Note: the PDK is modified. The flow below ran on ASAP7 with modified .lib files, in which the cells' delays, pin capacitances and power were randomly rescaled. The results are therefore not those of the original ASAP7. The other PDK files (.lef, .gds, wire RC) are unchanged.

===== config.mk =====
export PLATFORM = asap7
export DESIGN_NAME = sha256_stream_core
export DESIGN_NICKNAME = d
export VERILOG_FILES = /design/src/rtl/sha256_stream_core.sv
export SDC_FILE = /design/constraint.sdc
export NUM_CORES = 2
export LEC_CHECK = 0
export BUFFER_PORTS_ARGS = -buffer_cell BUFx2_ASAP7_75t_R
export CAP_MARGIN = 5
export CORE_MARGIN = 1
export CORE_UTILIZATION = 47
export CORNER = WC
export CTS_CLUSTER_DIAMETER = 20
export DETAILED_ROUTE_END_ITERATION = 8
export HOLD_SLACK_MARGIN = 15.0
export PLACE_DENSITY = 0.69
export RECOVER_POWER = 25
export SETUP_SLACK_MARGIN = 10.0
export SYNTH_ARGS = -nofsm -noshare
export SYNTH_HDL_FRONTEND = slang
export SYNTH_SLANG_ARGS = --single-unit
export WC_NLDM_LIB_FILES = /design/modified/asap7sc7p5t_AO_RVT_SS_nldm_211120.lib /design/modified/asap7sc7p5t_INVBUF_RVT_SS_nldm_220122.lib /design/modified/asap7sc7p5t_OA_RVT_SS_nldm_211120.lib /design/modified/asap7sc7p5t_SIMPLE_RVT_SS_nldm_211120.lib /design/modified/asap7sc7p5t_SEQ_RVT_SS_nldm_220123.lib

===== constraint.sdc =====
# times in ps, capacitances in fF
create_clock -name clk -period 2610 [get_ports clk]
set_clock_uncertainty 15 [all_clocks]
set_input_delay 261 -clock clk [delete_from_list [all_inputs] [get_ports clk]]
set_output_delay 261 -clock clk [all_outputs]
set_load 10 [all_outputs]

===== src/rtl/sha256_stream_core.sv =====
// SHA-256/224 compression core fed one 32-bit message word per handshake.
// ROUNDS_PER_CYCLE chained rounds run per HASH cycle; first/last flags frame messages.
module sha256_stream_core #(
  parameter int ROUNDS_PER_CYCLE = 1
) (
  input  logic         clk,
  input  logic         rst_n,
  input  logic         mode_i,
  input  logic [31:0]  word_i,
  input  logic         word_valid_i,
  output logic         word_ready_o,
  input  logic         first_i,
  input  logic         last_i,
  input  logic         abort_i,
  output logic         busy_o,
  output logic [255:0] digest_o,
  output logic         digest_valid_o
);

  localparam int R = ROUNDS_PER_CYCLE;
  localparam logic [5:0] LAST_RCNT = 6'(64 - R);
  localparam logic [255:0] IV256 =
    256'h6a09e667_bb67ae85_3c6ef372_a54ff53a_510e527f_9b05688c_1f83d9ab_5be0cd19;
  localparam logic [255:0] IV224 =
    256'hc1059ed8_367cd507_3070dd17_f70e5939_ffc00b31_68581511_64f98fa7_befa4fa4;

  localparam logic [31:0] K [64] = '{
    32'h428a2f98, 32'h71374491, 32'hb5c0fbcf, 32'he9b5dba5, 32'h3956c25b, 32'h59f111f1, 32'h923f82a4, 32'hab1c5ed5,
    32'hd807aa98, 32'h12835b01, 32'h243185be, 32'h550c7dc3, 32'h72be5d74, 32'h80deb1fe, 32'h9bdc06a7, 32'hc19bf174,
    32'he49b69c1, 32'hefbe4786, 32'h0fc19dc6, 32'h240ca1cc, 32'h2de92c6f, 32'h4a7484aa, 32'h5cb0a9dc, 32'h76f988da,
    32'h983e5152, 32'ha831c66d, 32'hb00327c8, 32'hbf597fc7, 32'hc6e00bf3, 32'hd5a79147, 32'h06ca6351, 32'h14292967,
    32'h27b70a85, 32'h2e1b2138, 32'h4d2c6dfc, 32'h53380d13, 32'h650a7354, 32'h766a0abb, 32'h81c2c92e, 32'h92722c85,
    32'ha2bfe8a1, 32'ha81a664b, 32'hc24b8b70, 32'hc76c51a3, 32'hd192e819, 32'hd6990624, 32'hf40e3585, 32'h106aa070,
    32'h19a4c116, 32'h1e376c08, 32'h2748774c, 32'h34b0bcb5, 32'h391c0cb3, 32'h4ed8aa4a, 32'h5b9cca4f, 32'h682e6ff3,
    32'h748f82ee, 32'h78a5636f, 32'h84c87814, 32'h8cc70208, 32'h90befffa, 32'ha4506ceb, 32'hbef9a3f7, 32'hc67178f2
  };

  typedef enum logic [1:0] {S_LOAD, S_HASH, S_UPDATE} state_t;

  function automatic logic [31:0] ror(input logic [31:0] x, input int n);
    return (x >> n) | (x << (32 - n));
  endfunction

  function automatic logic [31:0] big_sigma0(input logic [31:0] x);
    return ror(x, 2) ^ ror(x, 13) ^ ror(x, 22);
  endfunction

  function automatic logic [31:0] big_sigma1(input logic [31:0] x);
    return ror(x, 6) ^ ror(x, 11) ^ ror(x, 25);
  endfunction

  function automatic logic [31:0] small_sigma0(input logic [31:0] x);
    return ror(x, 7) ^ ror(x, 18) ^ (x >> 3);
  endfunction

  function automatic logic [31:0] small_sigma1(input logic [31:0] x);
    return ror(x, 17) ^ ror(x, 19) ^ (x >> 10);
  endfunction

  // Window plus R freshly extended schedule words; entry 0 is the oldest.
  function automatic logic [15+R:0][31:0] expand(input logic [15:0][31:0] win);
    logic [15+R:0][31:0] e;
    for (int j = 0; j < 16; j++) e[j] = win[j];
    for (int i = 0; i < R; i++)
      e[16+i] = small_sigma1(e[14+i]) + e[9+i] + small_sigma0(e[1+i]) + e[i];
    return e;
  endfunction

  function automatic logic [255:0] sha_round(input logic [255:0] v, input logic [31:0] k,
                                             input logic [31:0] w);
    logic [31:0] a, b, c, d, e, f, g, h, t1, t2;
    {a, b, c, d, e, f, g, h} = v;
    t1 = h + big_sigma1(e) + ((e & f) ^ (~e & g)) + k + w;
    t2 = big_sigma0(a) + ((a & b) ^ (a & c) ^ (b & c));
    return {t1 + t2, a, b, c, d + t1, e, f, g};
  endfunction

  function automatic logic [255:0] run_rounds(input logic [255:0] v, input logic [15+R:0][31:0] e,
                                              input logic [5:0] rc);
    logic [255:0] x;
    x = v;
    for (int i = 0; i < R; i++) x = sha_round(x, K[rc + 6'(i)], e[i]);
    return x;
  endfunction

  function automatic logic [255:0] add_words(input logic [255:0] x, input logic [255:0] y);
    logic [255:0] s;
    for (int i = 0; i < 8; i++) s[32*i +: 32] = x[32*i +: 32] + y[32*i +: 32];
    return s;
  endfunction

  state_t              state_q;
  logic [3:0]          wcnt_q;
  logic [5:0]          rcnt_q;
  logic [255:0]        h_q;
  logic                mode_q;
  logic                last_q;
  logic [255:0]        digest_q;
  logic                digest_valid_q;
  logic [15:0][31:0]   w_q;
  logic [255:0]        v_q;
  logic [15+R:0][31:0] ext;
  logic [255:0]        v_next;
  logic [255:0]        h_new;

  assign ext    = expand(w_q);
  assign v_next = run_rounds(v_q, ext, rcnt_q);
  assign h_new  = add_words(h_q, v_q);

  assign word_ready_o   = (state_q == S_LOAD);
  assign busy_o         = (state_q != S_LOAD);
  assign digest_o       = digest_q;
  assign digest_valid_o = digest_valid_q;

  always_ff @(posedge clk) begin
    if (!rst_n) begin
      state_q        <= S_LOAD;
      wcnt_q         <= '0;
      rcnt_q         <= '0;
      h_q            <= IV256;
      mode_q         <= 1'b0;
      last_q         <= 1'b0;
      digest_q       <= '0;
      digest_valid_q <= 1'b0;
    end else if (abort_i) begin
      // Abort outranks a word handshake in the same cycle; that word is dropped.
      state_q        <= S_LOAD;
      wcnt_q         <= '0;
      rcnt_q         <= '0;
      h_q            <= IV256;
      mode_q         <= 1'b0;
      last_q         <= 1'b0;
      digest_q       <= '0;
      digest_valid_q <= 1'b0;
    end else begin
      unique case (state_q)
        S_LOAD: begin
          if (word_valid_i) begin
            wcnt_q <= wcnt_q + 4'd1;
            if (wcnt_q == 4'd0 && first_i) begin
              h_q            <= mode_i ? IV224 : IV256;
              mode_q         <= mode_i;
              digest_valid_q <= 1'b0;
            end
            if (wcnt_q == 4'd15) begin
              last_q  <= last_i;
              rcnt_q  <= '0;
              state_q <= S_HASH;
            end
          end
        end
        S_HASH: begin
          rcnt_q <= rcnt_q + 6'(R);
          if (rcnt_q == LAST_RCNT) state_q <= S_UPDATE;
        end
        S_UPDATE: begin
          h_q <= h_new;
          if (last_q) begin
            digest_q       <= mode_q ? {h_new[255:32], 32'h0} : h_new;
            digest_valid_q <= 1'b1;
          end
          wcnt_q  <= '0;
          state_q <= S_LOAD;
        end
        default: state_q <= S_LOAD;
      endcase
    end
  end

  // Datapath registers: message window and working variables a..h.
  always_ff @(posedge clk) begin
    if (state_q == S_LOAD && word_valid_i) begin
      w_q <= {word_i, w_q[15:1]};
      if (wcnt_q == 4'd15) v_q <= h_q;
    end else if (state_q == S_HASH) begin
      w_q <= ext[15+R:R];
      v_q <= v_next;
    end
  end

endmodule


===== asap7_excerpts/config.mk =====
# Excerpt of asap7/config.mk
# A value set with ?= is a default, which the design's own settings replace.
export DONT_USE_CELLS          = *x1p*_ASAP7* *xp*_ASAP7*
export DONT_USE_CELLS          += SDF* ICG*
export MIN_ROUTING_LAYER       ?= M2
export MIN_CLK_ROUTING_LAYER   ?= M4
export MAX_ROUTING_LAYER       ?= M7

===== asap7_excerpts/tech.lef =====
# Excerpt of asap7/lef/asap7_tech_1x_201209.lef
LAYER M1
  TYPE ROUTING ;
  DIRECTION VERTICAL ;
  PITCH 0.036 ;
  WIDTH 0.018 ;
END M1
LAYER M2
  TYPE ROUTING ;
  DIRECTION HORIZONTAL ;
  WIDTH 0.018 ;
  PITCH 0.045 0.036 ;
END M2
LAYER M3
  TYPE ROUTING ;
  DIRECTION VERTICAL ;
  PITCH 0.036 ;
  WIDTH 0.018 ;
END M3
LAYER M4
  TYPE ROUTING ;
  DIRECTION HORIZONTAL ;
  PITCH 0.048 ;
  WIDTH 0.024 ;
END M4
LAYER M5
  TYPE ROUTING ;
  DIRECTION VERTICAL ;
  PITCH 0.048 ;
  WIDTH 0.024 ;
END M5
LAYER M6
  TYPE ROUTING ;
  DIRECTION HORIZONTAL ;
  PITCH 0.064 ;
  WIDTH 0.032 ;
END M6
LAYER M7
  TYPE ROUTING ;
  DIRECTION VERTICAL ;
  PITCH 0.064 ;
  WIDTH 0.032 ;
  TYPE ROUTING ;
  DIRECTION VERTICAL ;
END M7
# Excerpt of asap7/lef/asap7sc7p5t_28_R_1x_220121a.lef
SITE asap7sc7p5t
  CLASS CORE ;
  SIZE 0.054 BY 0.270 ;
END asap7sc7p5t

===== asap7_excerpts/setRC.tcl =====
# Excerpt of asap7/setRC.tcl
# Resistance in kohm and capacitance in fF, per um of wire. Final timing uses extracted values instead.
set_layer_rc -layer M2 -resistance 4.62311E-02 -capacitance 1.84542E-01
set_layer_rc -layer M3 -resistance 3.63251E-02 -capacitance 1.53955E-01
set_layer_rc -layer M4 -resistance 2.03083E-02 -capacitance 1.89434E-01
set_layer_rc -layer M5 -resistance 1.93005E-02 -capacitance 1.71593E-01
set_layer_rc -layer M6 -resistance 1.18619E-02 -capacitance 1.76146E-01
set_layer_rc -layer M7 -resistance 1.25311E-02 -capacitance 1.47030E-01
set_wire_rc -signal -resistance 3.23151E-02 -capacitance 1.73323E-01
set_wire_rc -clock -resistance 5.13971E-02 -capacitance 1.44549E-01

===== asap7_excerpts/modified/cells.lib =====
/* modified .lib: these are not the original PDK's values */
/* Excerpt of the modified library that the flow read. It holds, for a selection of cell families,
   the type with the most total area after synthesis. It also covers part of the worst setup path
   after layout. Delay tables are given for some arcs of that path, cut to the rows and columns near
   its slews and loads. Where several tables fit an arc's edges, the slowest sets its delay; tables
   that set no delay on this path are left out. The other tables are samples, cut to their first
   index points. All files have the units and conditions of the first. Everything else is left out.
   */
/* /design/modified/asap7sc7p5t_AO_RVT_SS_nldm_211120.lib (modified) */
library (asap7sc7p5t_AO_RVT_SS_nldm_211120) {
  delay_model : table_lookup;
  capacitive_load_unit (1,ff);
  leakage_power_unit : "1pW";
  time_unit : "1ps";
  voltage_unit : "1V";
  input_threshold_pct_fall : 50;
  input_threshold_pct_rise : 50;
  nom_voltage : 0.63;
  output_threshold_pct_fall : 50;
  output_threshold_pct_rise : 50;
  slew_lower_threshold_pct_fall : 10;
  slew_lower_threshold_pct_rise : 10;
  slew_upper_threshold_pct_fall : 90;
  slew_upper_threshold_pct_rise : 90;
  lu_table_template (delay_template_7x7_x1) {
    variable_1 : input_net_transition;
    variable_2 : total_output_net_capacitance;
  }
  cell (AO221x1_ASAP7_75t_R) {
    area : 0.1458;
    pin (Y) {
      direction : output;
      function : "(A1 * A2) + (B1 * B2) + (C)";
      timing () {
        related_pin : "B2";
        timing_sense : positive_unate;
        timing_type : combinational;
        when : "(A1 * !A2 * B1 * !C)";
        cell_fall (delay_template_7x7_x1) {
          index_1 ("20, 40, 80");
          index_2 ("0.72, 1.44");
          values ( \
            "52.8264, 59.2587", \
            "59.3888, 65.7348", \
            "70.741, 77.2568" \
          );
        }
      }
    }
    pin (A1) {
      direction : input;
      capacitance : 0.340981;
      rise_capacitance : 0.338769;
      fall_capacitance : 0.340981;
    }
    pin (A2) {
      direction : input;
      capacitance : 0.315641;
      rise_capacitance : 0.314932;
      fall_capacitance : 0.315641;
    }
    pin (B1) {
      direction : input;
      capacitance : 0.377252;
      rise_capacitance : 0.377165;
      fall_capacitance : 0.377252;
    }
    pin (B2) {
      direction : input;
      capacitance : 0.351828;
      rise_capacitance : 0.351828;
      fall_capacitance : 0.348637;
    }
    pin (C) {
      direction : input;
      capacitance : 0.349358;
      rise_capacitance : 0.34609;
      fall_capacitance : 0.349358;
    }
  }
  cell (AOI21x1_ASAP7_75t_R) {
    area : 0.11664;
    leakage_power () {
      value : 2875.94;
    }
    pin (Y) {
      direction : output;
      function : "(!A1 * !B) + (!A2 * !B)";
    }
    pin (A1) {
      direction : input;
      capacitance : 0.802971;
      rise_capacitance : 0.796232;
      fall_capacitance : 0.802971;
    }
    pin (A2) {
      direction : input;
      capacitance : 0.690575;
      rise_capacitance : 0.690575;
      fall_capacitance : 0.68882;
    }
    pin (B) {
      direction : input;
      capacitance : 0.831753;
      rise_capacitance : 0.831753;
      fall_capacitance : 0.830107;
    }
  }
}
/* /design/modified/asap7sc7p5t_INVBUF_RVT_SS_nldm_220122.lib (modified) */
library (asap7sc7p5t_INVBUF_RVT_SS_nldm_211120) {
  lu_table_template (delay_template_7x7_x1) {
    variable_1 : input_net_transition;
    variable_2 : total_output_net_capacitance;
  }
  power_lut_template (power_template_7x7_x1) {
    variable_1 : input_transition_time;
    variable_2 : total_output_net_capacitance;
  }
  cell (BUFx2_ASAP7_75t_R) {
    area : 0.0729;
    leakage_power () {
      value : 1357.85;
    }
    pin (Y) {
      direction : output;
      function : "A";
      timing () {
        related_pin : "A";
        timing_sense : positive_unate;
        timing_type : combinational;
        cell_rise (delay_template_7x7_x1) {
          index_1 ("5, 10");
          index_2 ("1.44, 2.88");
          values ( \
            "47.8379, 58.2214", \
            "51.5562, 61.9862" \
          );
        }
      }
      internal_power () {
        related_pin : "A";
        rise_power (power_template_7x7_x1) {
          index_1 ("5, 10, 20");
          index_2 ("1.44, 2.88, 5.76");
          values ( \
            "0.139673, 0.146034, 0.151013", \
            "0.137742, 0.14389, 0.148922", \
            "0.133494, 0.138704, 0.144016" \
          );
        }
      }
    }
    pin (A) {
      direction : input;
      capacitance : 0.36468;
      rise_capacitance : 0.36468;
      fall_capacitance : 0.36459;
    }
  }
  cell (INVx1_ASAP7_75t_R) {
    area : 0.04374;
    leakage_power () {
      value : 516.225;
    }
    pin (Y) {
      direction : output;
      function : "!A";
      timing () {
        related_pin : "A";
        timing_sense : negative_unate;
        timing_type : combinational;
        cell_rise (delay_template_7x7_x1) {
          index_1 ("20, 40, 80");
          index_2 ("1.44, 2.88, 5.76");
          values ( \
            "35.2507, 51.5955, 83.958", \
            "47.2141, 64.9542, 97.4104", \
            "63.3626, 87.8662, 124.148" \
          );
        }
      }
    }
    pin (A) {
      direction : input;
      capacitance : 0.480376;
      rise_capacitance : 0.480376;
      fall_capacitance : 0.479833;
    }
  }
}
/* /design/modified/asap7sc7p5t_OA_RVT_SS_nldm_211120.lib (modified) */
library (asap7sc7p5t_OA_RVT_SS_nldm_211120) {
  lu_table_template (delay_template_7x7_x1) {
    variable_1 : input_net_transition;
    variable_2 : total_output_net_capacitance;
  }
  cell (OA211x2_ASAP7_75t_R) {
    area : 0.11664;
    leakage_power () {
      value : 2873.24;
    }
    pin (Y) {
      direction : output;
      function : "(A1 * B * C) + (A2 * B * C)";
      timing () {
        related_pin : "B";
        timing_sense : positive_unate;
        timing_type : combinational;
        when : "(A1 * A2 * C)";
        cell_fall (delay_template_7x7_x1) {
          index_1 ("10, 20, 40, 80");
          index_2 ("1.44, 2.88, 5.76");
          values ( \
            "78.8349, 87.8616, 102.046", \
            "83.4787, 92.5016, 106.664", \
            "93.6641, 102.681, 116.911", \
            "115.706, 124.485, 138.641" \
          );
        }
      }
    }
    pin (A1) {
      direction : input;
      capacitance : 0.325813;
      rise_capacitance : 0.324039;
      fall_capacitance : 0.325813;
    }
    pin (A2) {
      direction : input;
      capacitance : 0.34661;
      rise_capacitance : 0.34661;
      fall_capacitance : 0.346286;
    }
    pin (B) {
      direction : input;
      capacitance : 0.262758;
      rise_capacitance : 0.262758;
      fall_capacitance : 0.259153;
    }
    pin (C) {
      direction : input;
      capacitance : 0.270112;
      rise_capacitance : 0.270112;
      fall_capacitance : 0.265154;
    }
  }
}
/* /design/modified/asap7sc7p5t_SIMPLE_RVT_SS_nldm_211120.lib (modified) */
library (asap7sc7p5t_SIMPLE_RVT_SS_nldm_211120) {
  lu_table_template (delay_template_7x7_x1) {
    variable_1 : input_net_transition;
    variable_2 : total_output_net_capacitance;
  }
  power_lut_template (power_template_7x7_x1) {
    variable_1 : input_transition_time;
    variable_2 : total_output_net_capacitance;
  }
  cell (AND2x2_ASAP7_75t_R) {
    area : 0.08748;
    leakage_power () {
      value : 3048.92;
    }
    pin (Y) {
      direction : output;
      function : "(A * B)";
    }
    pin (A) {
      direction : input;
      capacitance : 0.313247;
      rise_capacitance : 0.313247;
      fall_capacitance : 0.306008;
    }
    pin (B) {
      direction : input;
      capacitance : 0.343272;
      rise_capacitance : 0.342922;
      fall_capacitance : 0.343272;
    }
  }
  cell (AND3x1_ASAP7_75t_R) {
    area : 0.08748;
    pin (Y) {
      direction : output;
      function : "(A * B * C)";
      timing () {
        related_pin : "B";
        timing_sense : positive_unate;
        timing_type : combinational;
        cell_fall (delay_template_7x7_x1) {
          index_1 ("20, 40");
          index_2 ("0.72, 1.44, 2.88");
          values ( \
            "27.4948, 31.6334, 39.1861", \
            "33.9084, 38.1592, 45.7305" \
          );
        }
      }
    }
    pin (A) {
      direction : input;
      capacitance : 0.384068;
      rise_capacitance : 0.382932;
      fall_capacitance : 0.384068;
    }
    pin (B) {
      direction : input;
      capacitance : 0.357793;
      rise_capacitance : 0.357793;
      fall_capacitance : 0.351389;
    }
    pin (C) {
      direction : input;
      capacitance : 0.35724;
      rise_capacitance : 0.35724;
      fall_capacitance : 0.349598;
    }
  }
  cell (FAx1_ASAP7_75t_R) {
    area : 0.20412;
    leakage_power () {
      value : 3247.7;
    }
    pin (CON) {
      direction : output;
      function : "(!A * !B) + (!A * !CI) + (!B * !CI)";
    }
    pin (SN) {
      direction : output;
      function : "(A * B * !CI) + (A * !B * CI) + (!A * B * CI) + (!A * !B * !CI)";
      timing () {
        related_pin : "CON";
        timing_sense : negative_unate;
        timing_type : combinational_rise;
        when : "(!A * !B * CI)";
        cell_rise (delay_template_7x7_x1) {
          index_1 ("40, 80, 160");
          index_2 ("0.72, 1.44, 2.88");
          values ( \
            "42.4075, 54.0418, 75.1315", \
            "54.9521, 70.8236, 96.0751", \
            "70.9522, 92.5796, 126.999" \
          );
        }
      }
    }
    pin (A) {
      direction : input;
      capacitance : 1.32832;
      rise_capacitance : 1.32832;
      fall_capacitance : 1.32571;
    }
    pin (B) {
      direction : input;
      capacitance : 1.45342;
      rise_capacitance : 1.45261;
      fall_capacitance : 1.45342;
    }
    pin (CI) {
      direction : input;
      capacitance : 1.10292;
      rise_capacitance : 1.09929;
      fall_capacitance : 1.10292;
    }
  }
  cell (NAND2x1_ASAP7_75t_R) {
    area : 0.08748;
    leakage_power () {
      value : 1621.64;
    }
    pin (Y) {
      direction : output;
      function : "(!A) + (!B)";
      timing () {
        related_pin : "A";
        timing_sense : negative_unate;
        timing_type : combinational;
        cell_rise (delay_template_7x7_x1) {
          index_1 ("5, 10");
          index_2 ("0.72, 1.44");
          values ( \
            "20.3799, 26.8421", \
            "22.6184, 29.1361" \
          );
        }
      }
    }
    pin (A) {
      direction : input;
      capacitance : 0.786164;
      rise_capacitance : 0.786164;
      fall_capacitance : 0.758557;
    }
    pin (B) {
      direction : input;
      capacitance : 0.785777;
      rise_capacitance : 0.785699;
      fall_capacitance : 0.785777;
    }
  }
  cell (NOR2x1_ASAP7_75t_R) {
    area : 0.08748;
    leakage_power () {
      value : 2015.27;
    }
    pin (Y) {
      direction : output;
      function : "(!A * !B)";
      timing () {
        related_pin : "A";
        timing_sense : negative_unate;
        timing_type : combinational;
        cell_rise (delay_template_7x7_x1) {
          index_1 ("5, 10");
          index_2 ("0.72, 1.44, 2.88");
          values ( \
            "26.6344, 35.5161, 53.0856", \
            "29.7517, 38.6993, 56.341" \
          );
        }
      }
    }
    pin (A) {
      direction : input;
      capacitance : 0.949607;
      rise_capacitance : 0.922223;
      fall_capacitance : 0.949607;
    }
    pin (B) {
      direction : input;
      capacitance : 0.965211;
      rise_capacitance : 0.965211;
      fall_capacitance : 0.96347;
    }
  }
  cell (OR2x2_ASAP7_75t_R) {
    area : 0.08748;
    leakage_power () {
      value : 1349.9;
    }
    pin (Y) {
      direction : output;
      function : "(A) + (B)";
    }
    pin (A) {
      direction : input;
      capacitance : 0.350045;
      rise_capacitance : 0.343836;
      fall_capacitance : 0.350045;
    }
    pin (B) {
      direction : input;
      capacitance : 0.360248;
      rise_capacitance : 0.360248;
      fall_capacitance : 0.359503;
    }
  }
  cell (OR3x1_ASAP7_75t_R) {
    area : 0.08748;
    pin (Y) {
      direction : output;
      function : "(A) + (B) + (C)";
      timing () {
        related_pin : "A";
        timing_sense : positive_unate;
        timing_type : combinational;
        cell_fall (delay_template_7x7_x1) {
          index_1 ("10, 20, 40");
          index_2 ("0.72, 1.44");
          values ( \
            "63.98, 72.601", \
            "67.4337, 76.0527", \
            "76.0818, 84.6473" \
          );
        }
      }
    }
    pin (A) {
      direction : input;
      capacitance : 0.406392;
      rise_capacitance : 0.406392;
      fall_capacitance : 0.405845;
    }
    pin (B) {
      direction : input;
      capacitance : 0.378068;
      rise_capacitance : 0.373189;
      fall_capacitance : 0.378068;
    }
    pin (C) {
      direction : input;
      capacitance : 0.378454;
      rise_capacitance : 0.371843;
      fall_capacitance : 0.378454;
    }
  }
  cell (XNOR2x2_ASAP7_75t_R) {
    area : 0.16038;
    leakage_power () {
      value : 2361.57;
    }
    pin (Y) {
      direction : output;
      function : "(A * B) + (!A * !B)";
      timing () {
        related_pin : "B";
        timing_sense : negative_unate;
        timing_type : combinational;
        when : "!A";
        cell_fall (delay_template_7x7_x1) {
          index_1 ("20, 40, 80");
          index_2 ("1.44, 2.88, 5.76");
          values ( \
            "77.2131, 84.9383, 97.4193", \
            "84.6843, 92.4222, 104.891", \
            "95.3483, 103.042, 115.508" \
          );
        }
      }
      internal_power () {
        related_pin : "B";
        when : "!A";
        rise_power (power_template_7x7_x1) {
          index_1 ("5, 10");
          index_2 ("1.44, 2.88");
          values ( \
            "0.330202, 0.334913", \
            "0.32718, 0.331792" \
          );
        }
      }
    }
    pin (A) {
      direction : input;
      capacitance : 0.712731;
      rise_capacitance : 0.712088;
      fall_capacitance : 0.712731;
    }
    pin (B) {
      direction : input;
      capacitance : 0.678445;
      rise_capacitance : 0.678445;
      fall_capacitance : 0.611182;
    }
  }
}
/* /design/modified/asap7sc7p5t_SEQ_RVT_SS_nldm_220123.lib (modified) */
library (asap7sc7p5t_SEQ_RVT_SS_nldm_220123) {
  lu_table_template (delay_template_7x7) {
    variable_1 : input_net_transition;
    variable_2 : total_output_net_capacitance;
  }
  power_lut_template (passive_power_template_7x1) {
    variable_1 : input_transition_time;
  }
  cell (DFFHQNx1_ASAP7_75t_R) {
    area : 0.2916;
    leakage_power () {
      value : 2487.11;
    }
    pin (QN) {
      direction : output;
      function : "IQN";
      timing () {
        related_pin : "CLK";
        timing_sense : non_unate;
        timing_type : rising_edge;
        cell_fall (delay_template_7x7) {
          index_1 ("40, 80");
          index_2 ("0.72, 1.44, 2.88, 5.76");
          values ( \
            "100.696, 110.988, 127.213, 150.842", \
            "113.889, 124.17, 140.388, 164.015" \
          );
        }
      }
    }
    pin (CLK) {
      direction : input;
      capacitance : 0.388575;
      rise_capacitance : 0.388513;
      fall_capacitance : 0.388575;
      internal_power () {
        when : "(!D * !QN)";
        fall_power (passive_power_template_7x1) {
          index_1 ("5, 10");
          values ( \
            "0.473867, 0.471659" \
          );
        }
      }
    }
    pin (D) {
      direction : input;
      capacitance : 0.456512;
      rise_capacitance : 0.456512;
      fall_capacitance : 0.451232;
    }
    ff (IQN,IQNN) {
      clocked_on : "CLK";
      next_state : "!D";
    }
  }
}

The following results are with the modified .lib, not the original.
Yosys cells after proc, flatten, opt, wreduce, memory -nomap -nowiden
Memory sizes are Yosys's and may differ from the RTL's.
Index checks and enable logic that the tools add are counted.
{ "totals": {"ff_bits": 1295, "in_bits": 39, "mem_count": 1, "elab_cells": 129, "mem_bits_ro": 2048} }
{ "classes": {"eq_ne": 10, "magnitude_cmp": 1, "reduce_logical": 18, "mux": 25, "bitwise_logic": 29, "add_sub_neg": 20} }
{ "memory_table": {"columns": ["memory", "words", "width", "read_ports", "rd_clocked_by_memory_dff", "write_ports", "line_no", "rtl"], "rows": [
  ["(no name shown)", 64, 32, 1, 0, 0, "82", "for (int i = 0; i < R; i++) x = sha_round(x, K[rc + 6'(i)], e[i]);"]
]} }
{ "op_table": {"columns": ["op", "count"], "rows": [
  ["$mux W256", 6],
  ["$mux W512", 2],
  ["$add A32 B32 Y32", 18],
  ["$pmux W256 S2", 1],
  ["$xor A32 B32 Y32", 9],
  ["$and A32 B32 Y32", 5],
  ["$mux W32", 3],
  ["$not A32 Y32", 1],
  ["$or A10 B32 Y32", 1],
  ["$or A13 B32 Y32", 1],
  ["$or A14 B32 Y32", 1],
  ["$or A15 B32 Y32", 1],
  ["$or A19 B32 Y32", 1],
  ["$or A21 B32 Y32", 1],
  ["$or A25 B32 Y32", 1],
  ["$or A26 B32 Y32", 1],
  ["$or A30 B32 Y32", 1],
  ["$or A7 B32 Y32", 1],
  ["$xor A32 B22 Y32", 1],
  ["$xor A32 B29 Y32", 1],
  ["$reduce_and A3 Y1", 5],
  ["$mux W6", 2],
  ["$pmux W6 S2", 1],
  ["$pmux W4 S2", 1],
  ["23 further kinds", 37]
]} }

Logic depth before layout (Yosys ltp)
{ "depth": {"word_depth": 10, "ltp_mapped": 40} }

Worst setup path before layout
No wires, ideal clock.
{ "synth_timing": {"path_kind": "register -> register", "start": "register rcnt_q[1]", "end": "register v_q[255]", "arrival_ps": 2909.6, "path_slack_ps": -328.1, "stages_incl_launch_ff": 36, "period_less_slack_ps": 2938.1, "required_time_ps": 2581.5, "path_cell_list": "DFFHQNx1 -> BUFx2 -> BUFx2 -> BUFx2 -> BUFx2 -> BUFx2 -> AO22x1 -> NOR2x1 -> FAx1 -> FAx1 -> FAx1 -> NOR2x1 -> FAx1 -> INVx1 -> FAx1 -> MAJx2 -> OA21x2 -> OR3x1 -> AO221x1 -> NAND2x1 -> OA211x2 -> BUFx4f -> FAx1 -> OA211x2 -> OR2x2 -> AO21x1 -> MAJx2 -> AND3x1 -> AO221x1 -> NAND3x1 -> OA21x2 -> OAI21x1 -> MAJx2 -> AO211x2 -> OA211x2 -> BUFx2"} }
{ "synth_between": {"elab_chain_len": 9} }
{ "synth_rtl": {"columns": ["item", "line_no", "rtl"], "rows": [
  ["start, declared", "94", "logic [5:0] rcnt_q;"],
  ["start signal, assigned", "153", "rcnt_q <= rcnt_q + 6'(R);"],
  ["$not A6 Y7 (not written as such)", "82", null],
  ["$mem_v2 Z64 W32", null, null],
  ["$mux W32 (not written as such) (2 in series)", "82", null],
  ["$add A32 B32 Y32 (2 in series)", "73", "t1 = h + big_sigma1(e) + ((e & f) ^ (~e & g)) + k + w;"],
  ["$add A32 B32 Y32", "75", "return {t1 + t2, a, b, c, d + t1, e, f, g};"],
  ["$mux W256", "175", "end else if (state_q == S_HASH) begin"],
  ["$mux W256", "172", "if (state_q == S_LOAD && word_valid_i) begin"],
  ["end signal, assigned", "174", "if (wcnt_q == 4'd15) v_q <= h_q;"],
  ["end signal, assigned", "177", "v_q <= v_next;"],
  ["end, declared", "101", "logic [255:0] v_q;"]
]} }
Every way passes these cells. The select of a mux whose other input is x is not followed.
A chain may end at the register's enable or synchronous reset.

Worst setup path in the final report
{ "layout_timing": {"start": "register w_q, in the netlist ext[466]", "end": "register w_q, in the netlist ext[510]"} }
{ "layout_between": {"elab_chain_len": 8} }
{ "layout_rtl": {"columns": ["item", "line_no", "rtl"], "rows": [
  ["start, declared", "100", "logic [15:0][31:0] w_q;"],
  ["start signal, assigned", "173", "w_q <= {word_i, w_q[15:1]};"],
  ["start signal, assigned", "176", "w_q <= ext[15+R:R];"],
  ["$or A15 B32 Y32", "41", "return (x >> n) | (x << (32 - n));"],
  ["$xor A32 B32 Y32", "57", "return ror(x, 17) ^ ror(x, 19) ^ (x >> 10);"],
  ["$xor A32 B22 Y32 (*)", "57", null],
  ["$add A32 B32 Y32 (*) (3 in series)", "65", "e[16+i] = small_sigma1(e[14+i]) + e[9+i] + small_sigma0(e[1+i]) + e[i];"],
  ["$mux W512 (*)", "175", null],
  ["$mux W512 (*)", "172", null]
]} }
Every way passes the cells marked *; elsewhere a longest branch is shown, timed or not. The select of a mux whose other input is x is not followed.

Cells and area after synthesis, for the excerpt's cell types
{ "synth_cell_usage": {"columns": ["cell", "count", "area_um2"], "rows": [
  ["DFFHQNx1", 1295, 377.622],
  ["XNOR2x2", 637, 102.162],
  ["BUFx2", 1401, 102.133],
  ["OA211x2", 628, 73.250],
  ["NAND2x1", 757, 66.222],
  ["AND2x2", 686, 60.011],
  ["AOI21x1", 513, 59.836],
  ["FAx1", 216, 44.090],
  ["INVx1", 980, 42.865],
  ["OR2x2", 302, 26.419],
  ["OR3x1", 149, 13.035],
  ["AO221x1", 81, 11.810],
  ["AND3x1", 134, 11.722],
  ["NOR2x1", 125, 10.935],
  ["types not in the excerpt (30)", 2105, 251.899],
  ["total", 10009, 1254.011]
]} }

Cell delays on the worst setup path of the routed design
Loads are pin plus wire capacitance. Wire resistance can move a delay away from a plain table lookup.
{ "layout_path_start": {"path_kind": "register -> register", "launch_clk_at_ps": 289.0} }
{ "layout_arcs": {"columns": ["cell", "arc", "edge_in_out", "input_wire_delay_ps", "input_slew_ps", "fanout", "load_fF", "cell_delay_ps"], "rows": [
  ["DFFHQNx1", "CLK to QN", "rise to fall", 0.0, 40.4, 2, 1.67, 113.6],
  ["XOR2x2", "B to Y", "fall to rise", 0.1, 53.0, 1, 0.89, 84.0],
  ["XNOR2x2", "B to Y", "rise to fall", 0.1, 22.7, 1, 1.70, 79.5],
  ["FAx1", "CI to CON", "fall to rise", 0.3, 28.4, 1, 0.55, 49.2],
  ["FAx1", "CON to SN", "rise to fall", 0.0, 86.1, 1, 0.64, 48.4],
  ["INVx1", "A to Y", "fall to rise", 0.1, 67.1, 1, 1.57, 60.2],
  ["FAx1", "A to CON", "rise to fall", 0.2, 72.0, 1, 1.45, 68.2],
  ["FAx1", "CON to SN", "fall to rise", 0.0, 97.8, 2, 1.59, 78.4],
  ["OR2x2", "B to Y", "rise to rise", 0.1, 150.2, 1, 1.58, 96.5],
  ["FAx1", "A to CON", "rise to fall", 0.1, 36.0, 2, 1.41, 54.7],
  ["MAJx2", "A to Y", "fall to fall", 0.1, 111.4, 1, 0.83, 96.9],
  ["MAJx2", "C to Y", "fall to fall", 0.1, 30.4, 1, 1.60, 74.3],
  ["[... 15 more ...]", null, null, null, null, null, null, null],
  ["AO221x1", "B2 to Y", "fall to fall", 0.1, 22.6, 3, 1.25, 58.4],
  ["OA211x2", "B to Y", "fall to fall", 0.1, 31.7, 1, 0.45, 83.2],
  ["AO221x1", "C to Y", "fall to fall", 0.0, 28.0, 2, 1.07, 60.8],
  ["OA31x2", "A2 to Y", "fall to fall", 0.1, 26.3, 2, 1.59, 60.6],
  ["OA211x2", "B to Y", "fall to fall", 0.3, 30.9, 3, 1.69, 90.5],
  ["OR4x1", "C to Y", "fall to fall", 0.1, 44.6, 1, 0.67, 97.5],
  ["AND3x1", "B to Y", "fall to fall", 0.1, 37.4, 2, 1.09, 35.2],
  ["OA211x2", "B to Y", "fall to fall", 0.1, 17.1, 2, 1.77, 84.1],
  ["OA221x2", "B1 to Y", "fall to fall", 0.1, 42.2, 2, 1.32, 81.3],
  ["OR3x1", "A to Y", "fall to fall", 0.1, 37.6, 1, 0.73, 75.1],
  ["AO21x1", "A1 to Y", "fall to fall", 0.1, 29.2, 1, 0.39, 40.1],
  ["AO32x1", "B2 to Y", "fall to fall", 0.0, 17.0, 1, 0.73, 53.8]
]} }
{ "layout_capture": {"arrival_ps": 3053.6, "required_time_ps": 2878.5, "path_slack_ps": -175.1} }

The following results are with the modified .lib, not the original.
==> impl_metrics.ini <==
[outcome]
status = finished, violations left
violations = max-slew violations, negative setup slack

[drt]
via_count = 85200
routed_wl_mm = 32.5
ant_nets = 0
drc = 0
dr.pass1.iters = 5
vias_per_cell = 8.48
wire_per_inst_um = 3.24
first_iter_violations = 2374

[place]
place_inst = 9824
gp_congestion = 0.660
numPortBuffers = 297
dp_hpwl_mm = 24.5

[clock_network]
clock-sinks = 1295
cts_buffer_depth = 3
cts_buffers = 92
clk_latency_ps = 297
cts_tree = built
clk_pin_slew_worst_paths_ps = 40
htree_levels = 3
root_buffer = BUFx16f

[die]
row_count = 191
core-area_um2 = 2660
die-width_um = 53.7
start_util_pct = 47.1
fp.dieH_um = 53.7
boundaryPins = 298
dieArea_um2 = 2880

[synth]
seq_area_frac_synth_pct = 30.1
postSynth.asyncResetShare_pct = 0
synth_top_area_share_pct = 30.1
avgSynthCellArea_um2 = 0.125
synth_ff_type = DFFHQNx1
synth_fp_nets = 10300
syn_inst = 10000
yosys-top-cells-count = 1,401 x BUFx2, 1,295 x DFFHQNx1, 980 x INVx1
yosys_warnings = 1
synth.distinct_cells = 44
yosysMostFrequentCell = BUFx2
syn_area_um2 = 1250
ys_ff_latch = 1295
synth.area.top_cells = DFFHQNx1 30%, XNOR2x2 8.1%, BUFx2 8.1%
yosys.area.top_type = DFFHQNx1

[worst_setup_path]
path_max_fanout = 3
cp_slowest_cell = FAx1
start_kind = flop
reg2reg_to = ext[510]
cpPeakStageDelay_ps = 147
reg2reg_slack_ps = -175
cp_common_cell = FAx1
critical_path_required_ps = 2878
end_kind = flop
r2r_start = ext[466]
critPathArrivalTime_ps = 3054
worstSetupPathType = flop to flop
r2r_cells = 36

[global_routing]
grt_pass1_vias = 73900
groute.usage.overall_pct = 13.0
grt_max_degree = 86
grt_pass1_wl_mm = 46.3
overflow = 0

[final_layout]
syn_to_final_growth_pct = 3.47
fin_cells = 10000
antennaDiodeCount = 0
nets = 9649
drive_gt1_share_pct = 44.7

[timing]
worst_slack_ps = -175
period_minus_slack_ps = 2785
worst_pin_slew_ps = 658
max_freq_mhz = 359
max-slew-margin-rel_pct = -106
timing.final.crit_share_pct = 107
rsz0062_at_grt = true
hold-worst-slack_ps = 62.2
final_hold_viol_count = 0
setup_viol = 18
maxSlewViolCount = 846

[power]
ir_drop_mv = 4.09
leakage_nw = 18000
finalPower_w = 0.00323
power.density_nw_per_um2 = 2490

[min_path]
holdPathEnd = h_q[29]
hold_depth = 3
hp-class = input port to flop
hp-start = rst_n

[flow_run]
drv_cap = 0
how the worst max path moves through the flow:
stage          startpoint  cells after the start       end
6_report         ext[466]                     36  ext[510]
5_1_grt          ext[466]                     36  ext[510]
4_1_cts          ext[466]                     36  ext[510]
3_5_place_dp     ext[466]                     36  ext[510]
3_3_place_gp     ext[466]                     36  ext[510]
2_1_floorplan    ext[466]                     38  ext[510]
layer usage:
metal	wire length, um	vias to the layer above	GRT usage (%)
M2	11400	47500	30.2
M4	4470	680	4.51
M7	18	-	0.0648
M5	979	18	2.45
M3	15600	6330	26.2
M1	-	30700	-
M6	24	4	0.0447
critical path, delay by kind of cell (launching register included):
kind                     cells  cell delay, ps
AO/OA/AOI/OAI                9             613
XOR/XNOR                     2             163
adder cells (fa/ha/maj)     13            1072
buffers and inverters        8             494
flip-flops                   1             114
AND/OR/NAND/NOR              4             304
sequential cells by signal, indices dropped and copies added (netlist names):
register        flops
ext               512
digest_o          256
h_q               256
v_q               256
rcnt_q              6
wcnt_q              4
state_q             2
digest_valid_o      1
last_q              1
mode_q              1
cell type report:
type                       instances  area [um^2]
timing repair buffer             699         77.2
tap                              575         16.8
multi-input combinational       6326          731
clock buffer                     128         45.5
fill                           12500         1360
clock inverter                    41         5.98
sequential                      1295          378
inverter                         980         43.1
where the power goes:
part / internal (W) / switching [W] / total [W]
clock: 0.000320 / 0.000162 / 0.000483
combinational: 0.00118 / 0.000956 / 0.00215
sequential: 0.000551 / 0.0000424 / 0.000596
total: 0.00205 / 0.00116 / 0.00323
through the flow:
step                TNS [ps]  utilization (%)  cell area, um^2  worst slack (ps)
floorplan               -304                -             1260              -132
global placement        -675             46.6             1240              -192
detailed placement     -1091             46.6             1240              -169
CTS                     -784             48.7             1300              -160
global route           -2864             48.7             1300              -262
finish                 -1000             48.7             1300              -175
cells by family (layout without fill, tap and decap cells):
kind of cell / Yosys count / count (layout) / share of synthesized area [%]
compound gates: 2587 / 2587 / 23.2
xor+xnor: 950 / 950 / 12.2
fa+ha+maj: 540 / 540 / 6.91
buf+inv: 2388 / 1848 / 11.6
flops: 1295 / 1295 / 30.1
simple gates: 2249 / 2249 / 16.0
placed cells by master (no fill, tap or decap), types with 123 or more instances in the layout:
| master | n |
|---|---|
| DFFHQNx1 | 1288 |
| INVx1 | 970 |
| NAND2x1 | 754 |
| AND2x2 | 683 |
| XNOR2x2 | 637 |
| AO21x1 | 634 |
| OA211x2 | 628 |
| AOI21x1 | 513 |
| BUFx6f | 358 |
| OA21x2 | 353 |
| BUFx2 | 348 |
| MAJx2 | 324 |
| XOR2x2 | 312 |
| OR2x2 | 302 |
| FAx1 | 216 |
| OR3x1 | 149 |
| AND3x1 | 134 |
| NOR2x1 | 123 |
repair_timing:
action / 4_1_cts / 5_1_grt
hold buffers: 26 / 0
hold endpoints to repair: 26 / 0
pin swaps: 33 / 31
resized for setup: 6 / 10
setup endpoints to repair: 22 / 30
setup buffers: 15 / 7
Note: power is estimated with default switching activity, not from simulation.
